**config.mk**
```make
export PLATFORM = asap7
export DESIGN_NAME = lamp_fpu_round
export DESIGN_NICKNAME = d
export VERILOG_FILES = /design/src/rtl/lamp_fpu_round_pkg.sv /design/src/rtl/lamp_fpu_round.sv
export SDC_FILE = /design/constraint.sdc
export NUM_CORES = 1
export LEC_CHECK = 0
export ABC_CLOCK_PERIOD_IN_PS = 390
export BUFFER_PORTS_ARGS = -buffer_cell BUFx4_ASAP7_75t_R
export CELL_PAD_IN_SITES_DETAIL_PLACEMENT = 0
export CELL_PAD_IN_SITES_GLOBAL_PLACEMENT = 1
export CORE_UTILIZATION = 25
export CORNER = BC
export DETAILED_ROUTE_END_ITERATION = 7
export PLACE_DENSITY = 0.51
export SLEW_MARGIN = 10
export SYNTH_ARGS = -nofsm -noshare
export SYNTH_HDL_FRONTEND = slang
export SYNTH_SLANG_ARGS = --single-unit
```
**constraint.sdc**
```tcl
# times in ps, capacitances in fF
create_clock -name clk -period 390 [get_ports clk]
set_input_delay 39 -clock clk [delete_from_list [all_inputs] [get_ports clk]]
set_output_delay 39 -clock clk [all_outputs]
set_load 2 [all_outputs]
```
**src/rtl/lamp_fpu_round_pkg.sv**
```systemverilog
// Shared floating-point constants, rounding-mode encoding and the
// round-increment helper used by the bfloat16 round/pack stage.
package lampFPU_pkg;

    localparam int LAMP_FLOAT_E_DW = 8;
    localparam int LAMP_FLOAT_F_DW = 7;
    localparam int LAMP_FLOAT_DW   = 1 + LAMP_FLOAT_E_DW + LAMP_FLOAT_F_DW;

    // All-ones biased exponent encodes Inf/NaN.
    localparam logic [LAMP_FLOAT_E_DW-1:0] LAMP_FLOAT_E_MAX = '1;

    // Bit positions inside the 3-bit {OF,UF,NX} flag vector.
    localparam int FLAG_OF = 2;
    localparam int FLAG_UF = 1;
    localparam int FLAG_NX = 0;

    typedef enum logic [2:0] {
        RNE = 3'd0,
        RTZ = 3'd1,
        RDN = 3'd2,
        RUP = 3'd3,
        RMM = 3'd4
    } rnd_mode_t;

    // Decide whether the truncated significand must be bumped by one ulp.
    // Unknown mode encodings fall back to round-to-nearest-even.
    function automatic logic FUNC_rndInc(
        input logic [2:0] mode,
        input logic       s,
        input logic       lsb,
        input logic       g,
        input logic       st
    );
        logic inexact;
        inexact = g | st;
        case (mode)
            RTZ:     FUNC_rndInc = 1'b0;
            RDN:     FUNC_rndInc = inexact & s;
            RUP:     FUNC_rndInc = inexact & ~s;
            RMM:     FUNC_rndInc = g;
            default: FUNC_rndInc = g & (st | lsb);
        endcase
    endfunction

endpackage

```
**src/rtl/lamp_fpu_round.sv**
```systemverilog
// Two-stage round/pack for bfloat16 results coming out of add/sub
// normalisation: stage 1 decides the increment, stage 2 applies it,
// handles carry/denormal promotion/overflow and packs the word.
module lamp_fpu_round
    import lampFPU_pkg::*;
#(
    parameter int E_DW = LAMP_FLOAT_E_DW,
    parameter int F_DW = LAMP_FLOAT_F_DW
) (
    input  logic               clk,
    input  logic               rst,
    input  logic               doRound_i,
    input  logic [2:0]         rndMode_i,
    input  logic               s_res_i,
    input  logic [E_DW-1:0]    e_res_i,
    input  logic [F_DW+4:0]    f_res_i,
    input  logic               isOverflow_i,
    input  logic               isUnderflow_i,
    input  logic               isToRound_i,
    input  logic               clrFlags_i,
    output logic [E_DW+F_DW:0] result_o,
    output logic               valid_o,
    output logic [2:0]         flags_o,
    output logic [2:0]         flagsAcc_o
);

    localparam logic [E_DW-1:0] E_MAX    = '1;
    localparam logic [E_DW-1:0] E_MAX_M1 = {{(E_DW-1){1'b1}}, 1'b0};
    localparam logic [E_DW-1:0] E_ONE    = {{(E_DW-1){1'b0}}, 1'b1};

    // The overflow bit of the extended significand is always 0 for valid ops.
    logic w_unused_ovf_bit;
    assign w_unused_ovf_bit = f_res_i[F_DW+4];

    // Stage-1 state
    logic            r_s, r_inc, r_inexact, r_ovf, r_unf, r_to_round, r_valid;
    logic [E_DW-1:0] r_e;
    logic [F_DW:0]   r_mant;
    logic [2:0]      r_mode;

    // Stage-2 / output state
    logic [E_DW+F_DW:0] r_result;
    logic               r_valid_out;
    logic [2:0]         r_flags, r_flags_acc;

    logic w_inc_next, w_inexact_next;

    logic [F_DW+1:0]    w_sum;
    logic               w_carry;
    logic [E_DW-1:0]    w_e_inc, w_e_fin;
    logic [F_DW-1:0]    w_f_fin;
    logic               w_ovf, w_inf;
    logic [E_DW+F_DW:0] w_result_next;
    logic [2:0]         w_flags_next, w_flags_acc_next;

    // Stage-1 rounding decision; pass-through ops never increment.
    always_comb begin
        w_inexact_next = f_res_i[2] | f_res_i[1] | f_res_i[0];
        w_inc_next     = isToRound_i &
                         FUNC_rndInc(rndMode_i, s_res_i, f_res_i[3], f_res_i[2],
                                     f_res_i[1] | f_res_i[0]);
    end

    assign w_sum   = {1'b0, r_mant} + {{(F_DW+1){1'b0}}, r_inc};
    assign w_carry = w_sum[F_DW+1];
    assign w_e_inc = r_e + E_ONE;

    // Stage-2 increment, renormalise, overflow saturation and flag generation.
    always_comb begin
        w_e_fin       = r_e;
        w_f_fin       = w_sum[F_DW-1:0];
        w_result_next = '0;
        w_flags_next  = '0;
        if (w_carry) begin
            w_e_fin = w_e_inc;
            w_f_fin = '0;
        end else if (r_e == '0 && w_sum[F_DW]) begin
            w_e_fin = E_ONE;
        end
        w_ovf = r_ovf | (w_carry & (w_e_inc == E_MAX));
        // Only the modes that round away from the overflowing side saturate.
        w_inf = !((r_mode == RTZ) || (r_mode == RUP && r_s) || (r_mode == RDN && !r_s));
        if (r_valid) begin
            if (!r_to_round) begin
                w_result_next = {r_s, r_e, r_mant[F_DW-1:0]};
            end else if (w_ovf) begin
                w_result_next         = w_inf ? {r_s, E_MAX, {F_DW{1'b0}}}
                                              : {r_s, E_MAX_M1, {F_DW{1'b1}}};
                w_flags_next[FLAG_OF] = 1'b1;
                w_flags_next[FLAG_UF] = r_unf;
                w_flags_next[FLAG_NX] = 1'b1;
            end else begin
                w_result_next         = {r_s, w_e_fin, w_f_fin};
                w_flags_next[FLAG_UF] = r_unf | ((w_e_fin == '0) & r_inexact);
                w_flags_next[FLAG_NX] = r_inexact;
            end
        end
        // New flags are ORed after the clear so they survive a same-cycle clear.
        w_flags_acc_next = (clrFlags_i ? 3'b000 : r_flags_acc) | w_flags_next;
    end

    // Pipeline registers for both stages plus the sticky flag accumulator.
    always_ff @(posedge clk) begin
        if (rst) begin
            r_s         <= 1'b0;
            r_e         <= '0;
            r_mant      <= '0;
            r_inc       <= 1'b0;
            r_inexact   <= 1'b0;
            r_mode      <= 3'd0;
            r_ovf       <= 1'b0;
            r_unf       <= 1'b0;
            r_to_round  <= 1'b0;
            r_valid     <= 1'b0;
            r_result    <= '0;
            r_valid_out <= 1'b0;
            r_flags     <= 3'b000;
            r_flags_acc <= 3'b000;
        end else begin
            r_s         <= s_res_i;
            r_e         <= e_res_i;
            r_mant      <= f_res_i[F_DW+3:3];
            r_inc       <= w_inc_next;
            r_inexact   <= w_inexact_next;
            r_mode      <= rndMode_i;
            r_ovf       <= isOverflow_i;
            r_unf       <= isUnderflow_i;
            r_to_round  <= isToRound_i;
            r_valid     <= doRound_i;
            r_result    <= w_result_next;
            r_valid_out <= r_valid;
            r_flags     <= w_flags_next;
            r_flags_acc <= w_flags_acc_next;
        end
    end

    assign result_o   = r_result;
    assign valid_o    = r_valid_out;
    assign flags_o    = r_flags;
    assign flagsAcc_o = r_flags_acc;

endmodule

```
==> results of run 1 <==
==> cell usage in the layout (no fill, tap or decap), drive strengths merged, types with 3 or more instances in the layout <==
cell / synthesis / final
AO21: 15 / 15
OAI21: 6 / 6
NAND2: 4 / 4
OR4: 3 / 3
AOI21: 13 / 13
OR5: 3 / 3
AND4: 3 / 3
INV: 39 / 39
NOR2: 8 / 8
OA21: 4 / 4
OR2: 8 / 8
OA211: 10 / 10
BUF: 8 / 61
DFFHQN: 49 / 49
OR3: 12 / 12
AND2: 30 / 30
==> cell type report <==
cell class                 count  area (sq um)  share of cell area (%)
multi-input combinational    134         14.01                   35.79
clock buffer                   8         1.414                   3.613
timing repair buffer          53         5.395                   13.78
inverter                      39         1.706                   4.358
sequential                    49         14.29                   36.50
tap                           80         2.333                   5.959
==> stage by stage <==
step	instances	utilization [%]	cell area [sq um]	worst slack [ps]
6_report	363	32.90	39.15	123.0
5_1_grt	363	32.90	39.15	112.2
4_1_cts	363	32.90	39.15	122.8
3_5_place_dp	355	31.72	37.73	120.7
3_3_place_gp	355	31.72	37.73	119.7
2_1_floorplan	230	-	30.76	160.0
==> cell families (layout without fill, tap and decap cells) <==
kind of cell	Yosys count	count (layout)	share of synthesized area, %
DFF	49	49	46.45
adders and majority gates	1	1	0.4265
buffers and inverters	47	100	8.009
and+or+nand+nor	74	74	22.51
AOI/OAI and AO/OA	56	56	21.04
xor gates and xnor gates	3	3	1.564
==> report_power, final <==
| group | switching [mW] | total (mW) | internal, mW | leakage, nW |
|---|---|---|---|---|
| Sequential | 0.00665 | 0.200 | 0.194 | 7.93 |
| Clock | 0.0630 | 0.162 | 0.0993 | 1.29 |
| Combinational | 0.0187 | 0.0466 | 0.0278 | 15.4 |
==> routing by layer <==
layer / track usage (%) / vias up / part of all wire [%]
M2: 9.389 / 967 / 43
M1: - / 862 / -
M5: 1.957 / 0 / 4.8
M4: 2.251 / 27 / 9.9
M3: 7.397 / 84 / 42
M7: 0 / - / 0
M6: 0 / 0 / 0
==> worst max-delay path, delay by kind of cell, from the launching register on <==
family          cells  cell delay [ps]
simple gates        3              113
compound gates      3              105
flops               1               46
==> state kept, by name, indices dropped and copies added, names as in the netlist <==
name / count
r_valid: 1
r_mant: 8
flagsAcc_o: 3
r_inexact: 1
r_to_round: 1
r_s: 1
r_ovf: 1
result_o: 16
valid_o: 1
r_inc: 1
r_e: 8
flags_o: 3
r_unf: 1
r_mode: 3
==> worst min-delay path by stage <==
stage / from / endpoint
global route: e_res_i[0] / r_e[0]$_SDFF_PP0_
CTS: e_res_i[4] / r_e[4]$_SDFF_PP0_
detailed placement: r_unf$_SDFF_PP0_ / flags_o[1]$_SDFF_PP0_
floorplan: r_unf$_SDFF_PP0_ / flags_o[1]$_SDFF_PP0_
finish: isUnderflow_i / r_unf$_SDFF_PP0_
global placement: r_unf$_SDFF_PP0_ / flags_o[1]$_SDFF_PP0_
==> reports/results.txt, run 1 <==
Share of cells above drive strength 1: 43.11%
Root Buffer: BUFx4
Port-buffer cells: 52
Fillers: 592
Synthesized area per cell: 0.1338 sq um
Worst r2r src: r_mant[2]$_SDFF_PP0_
Hold Vio Cnt, Final: 0
Worst Setup EP: result_o[7]$_SDFF_PP0_
Power Density: 10,460 nW/um^2
Setup crit start kind: register
Final max-slew violation count: 0
Via density per instance: 5.344
Share of the synthesized area in the top cell type: 46.45%
CP cell instances: OR4x1 > OR5x1 > OAI21x1 > AOI21x1 > AO22x2 > AND2x4
Gate count of the mapped netlist: 230
Syn-to-layout area delta: 27.25%
HP Class: input pin to register
RSZ-0062 raised after global routing: false
Ys async rst share: 0%
Post-CTS sizing: 0
Largest net degree at the start of global routing: 26
Critical Path Sink Type: register
Worst-skew pair later-pin latency: 45 ps
Yosys warns: 1
H-tree depth: 2
Initial Util: 25.86%
N_diodes: 0
Fin Setup TNS: 0 ps
Crit-path max FO: 11
Antenna Nets Post-Route: 0
Post-Syn Area: 30.76 sq um
Static leakage: 24.60 nW
Flops & latches, synth: 49
Layout net count: 313
Vias: 1,940
TritonCTS clock tree: built
CP max-delay cell: OR5x1
Hold Slack: 9.067 ps
Main area contributors after synthesis: DFFHQNx1 (46%), AND2x2 (8.2%), INVx1 (5.5%), AOI21x1 (4.9%), AO21x1 (4.3%)
Clock Sinks: 49
Core outline area: 119.0 sq um
Most common cell in the netlist: DFFHQNx1
Vias in the first global route: 2,046
DR pass1 iterations: 3
Max_cap viols: 0
Synth cell count leaders: DFFHQNx1 (49), INVx1 (39), AND2x2 (29), AO21x1 (15), AOI21x1 (13)
Sequential-to-total area share from yosys stat: 46.45%
Max Clock Freq: 3.745 GHz
Yosys cell types: 33
Finish-stage setup viols: 0
Reg clk slew, reported paths: 22 ps
First DRT Iteration DRCs: 48
Total Routing Usage GR: 4.225%
Worst r2r dst: result_o[7]$_SDFF_PP0_
Die Footprint: 171.4 sq um
First-pass GRT wire length: 906 um
Fin crit period: 267.0 ps
Crit path launch: r_mant[2]$_SDFF_PP0_
GR Overflow Total: 0
Post-route DRC: 0
Post-CTS Setup Bufs: 0
Row count: 40
Least-Margin Pin Slew: 108.7 ps
Top_reg_cell synth: DFFHQNx1
Post-route total power: 0.4094 mW
Clock Skew: 3.155 ps
Total wire length: 557 um
Wire length on M2: 241 um
Data arrival, critical path: 311 ps
Die Wd: 13.09 um
Routed length per instance: 1.534 um
Slowest stage delay, CP: 63 ps
Mapped Nets: 261
VDD IR max: 0.002346 V
I/O pin count: 54
Hold Path Depth: 2
M4 wire length: 55 um
WP data required: 434 ps
Slew margin rel.: 66.03%
Setup CP Type: register to register
CTS Hold Buffers Added: 0
Final worst-path cycle share: 68.46%
Outcome: finished, final reports clean
Setup slack, reg-to-reg: 123 ps
FF-to-FF path depth: 6
HPWL after detailed placement: 444.6 um
Gpl congestion: 0.5138
CTS Buf Count: 5
M3 wire length: 233 um
Die height: 13.09 um
Leading area contributor after synthesis: DFFHQNx1
CTS Buffer Depth: 2
Note: power is estimated with default switching activity, not from simulation.
==> inputs of run 2 (changes only) <==
--- a/config.mk
+++ b/config.mk
@@ -5,14 +5,14 @@
 export SDC_FILE = /design/constraint.sdc
 export NUM_CORES = 1
 export LEC_CHECK = 0
-export ABC_CLOCK_PERIOD_IN_PS = 390
+export ABC_CLOCK_PERIOD_IN_PS = 240
 export BUFFER_PORTS_ARGS = -buffer_cell BUFx4_ASAP7_75t_R
 export CELL_PAD_IN_SITES_DETAIL_PLACEMENT = 0
 export CELL_PAD_IN_SITES_GLOBAL_PLACEMENT = 1
 export CORE_UTILIZATION = 25
 export CORNER = BC
 export DETAILED_ROUTE_END_ITERATION = 7
-export PLACE_DENSITY = 0.51
+export PLACE_DENSITY = 0.53
 export SLEW_MARGIN = 10
 export SYNTH_ARGS = -nofsm -noshare
 export SYNTH_HDL_FRONTEND = slang
==> constraint.sdc (replaced) <==
# times in ps, capacitances in fF
create_clock -name clk -period 240 [get_ports clk]
set_input_delay 24 -clock clk [delete_from_list [all_inputs] [get_ports clk]]
set_output_delay 24 -clock clk [all_outputs]
set_load 2 [all_outputs]
==> run 2 against run 1 <==
  * Sequential power up 62%
  * Via count up 6.9%
  * Sequential cell count is the same
  * Final cell count is 9.9% higher
  * Worst setup slack worse by 110 ps
  * Wire length increased by 2.2%
  * Global-route usage up 0.18 points
  * Clock power up 9%
  * Largest power group unchanged
  * Highest routed layer unchanged
==> reports/results.txt, run 2 (synthesis results as in run 1) <==
Clock Sinks: 49
Final max-slew violation count: 0
Largest net degree at the start of global routing: 20
Core outline area: 119.0 sq um
First-pass GRT wire length: 959 um
Max Clock Freq: 4.377 GHz
Die Footprint: 171.4 sq um
Antenna Nets Post-Route: 0
Fin Setup TNS: 0 ps
Die height: 13.09 um
Delay-heaviest family, CP: simple AND/OR/NAND/NOR gates
DR pass1 iterations: 3
Setup crit start kind: register
N_diodes: 0
VDD IR max: 0.003367 V
H-tree depth: 2
HPWL after detailed placement: 451.7 um
Total Routing Usage GR: 4.400%
RSZ-0062 raised after global routing: false
Reg clk slew, reported paths: 20 ps
Largest register FFs: 16
Vias: 2,074
Data arrival, critical path: 263 ps
Final worst-path cycle share: 95.19%
Gpl congestion: 0.5159
Hold Vio Cnt, Final: 0
Post-route DRC: 0
Most frequent cells in the layout: BUFx4 (57), DFFHQNx1 (49), INVx1 (39)
Outcome: finished, final reports clean
Clock Skew: 2.135 ps
Syn-to-layout area delta: 34.69%
CP max-delay cell: OR5x2
Finish-stage setup viols: 0
Total wire length: 569 um
Row count: 40
Placed Area: 38.78 sq um
Buf/Inv on CP: 1
Layout net count: 350
Crit-path max FO: 8
Final Instance Area: 41.44 sq um
Least-Margin Pin Slew: 64.40 ps
Pre-CTS setup slack: 1.049 ps
Setup CP Type: register to register
Static leakage: 26.36 nW
CTS Buf Count: 5
Setup ws final: 11.54 ps
CP cell instances: OR4x1 > OR5x2 > BUFx3 > AOI211x1 > AOI21x1 > OR5x1 > NAND2x1
Critical Path Sink Type: register
Routed length per instance: 1.426 um
Slew margin rel.: 79.88%
TritonCTS clock tree: built
Max_cap viols: 0
Hold Slack: 4.077 ps
Root Buffer: BUFx4
WP data required: 274 ps
Vias in the first global route: 2,247
Finished Core Util: 34.83%
Worst-skew pair later-pin latency: 43 ps
Initial Util: 25.86%
I/O pin count: 54
Commonest non-fill, non-tap cell in the layout: BUFx4
Die Wd: 13.09 um
HP Class: input pin to register
Via density per instance: 5.198
Slowest stage delay, CP: 52 ps
Share of cells above drive strength 1: 49.84%
GR Overflow Total: 0
Power Density: 14,260 nW/um^2
Port-buffer cells: 52
First DRT Iteration DRCs: 48
Fin crit period: 228.5 ps
CTS Buffer Depth: 2
[run 2: cell types whose count changed in the layout (fill, tap and decap cells not counted), sizes merged]
cell	delta
BUF	+35
INV	+1
[run 2: worst min-delay path: cells and delay by family]
family                 cells  cell delay (ps)
buffers and inverters      1               17
and+or+nand+nor            1                5
AOI/OAI and AO/OA          1               14
[run 2: per-stage QoR]
step                power, mW  std cells
finish                 0.5909        399
floorplan              0.3864        230
global route           0.6128        399
detailed placement     0.4188        367
CTS                    0.5985        398
global placement       0.4187        367
[run 2: power by group]
| group | total (mW) | switching (mW) | internal, mW |
|---|---|---|---|
| logic | 0.0916 | 0.0360 | 0.0556 |
| registers | 0.324 | 0.00825 | 0.315 |
| clock network | 0.176 | 0.0952 | 0.0806 |
| total | 0.591 | 0.139 | 0.451 |
[run 2: path summary, 6_finish.rpt]
check / to / depth (start not counted) / start / slack (ps)
setup reg to reg: flagsAcc_o[1]$_SDFF_PP0_ / 7 / r_mant[4]$_SDFF_PP0_ / 12
hold reg to reg: flags_o[1]$_SDFF_PP0_ / 1 / r_unf$_SDFF_PP0_ / 35
hold / removal: flagsAcc_o[1]$_SDFF_PP0_ / 3 / rst / 4
setup / recovery: flagsAcc_o[1]$_SDFF_PP0_ / 7 / r_mant[4]$_SDFF_PP0_ / 12
[run 2: timing repair]
| item | 4_1_cts | 5_1_grt |
|---|---|---|
| hold endpoints to repair | 24 | 1 |
| hold buffers | 24 | 1 |
| setup endpoints to repair | 0 | 9 |
| gates resized for setup | 0 | 1 |
| setup buffers | 0 | 0 |
[run 2: routing by layer]
layer	wire, um	part of all wire (%)	GRT usage (%)
M5	30	5.3	2.128
M4	39	6.9	1.848
M3	241	42	7.868
M2	257	45	9.957
M6	0	0	0
M7	0	0	0
[run 2: layout make-up]
cell class	count	area (sq um)
tap	80	2.333
inverter	39	1.706
timing repair buffer	90	8.267
clock inverter	1	0.07290
fill	599	77.54
clock buffer	6	0.7436
multi-input combinational	134	14.03
sequential	49	14.29
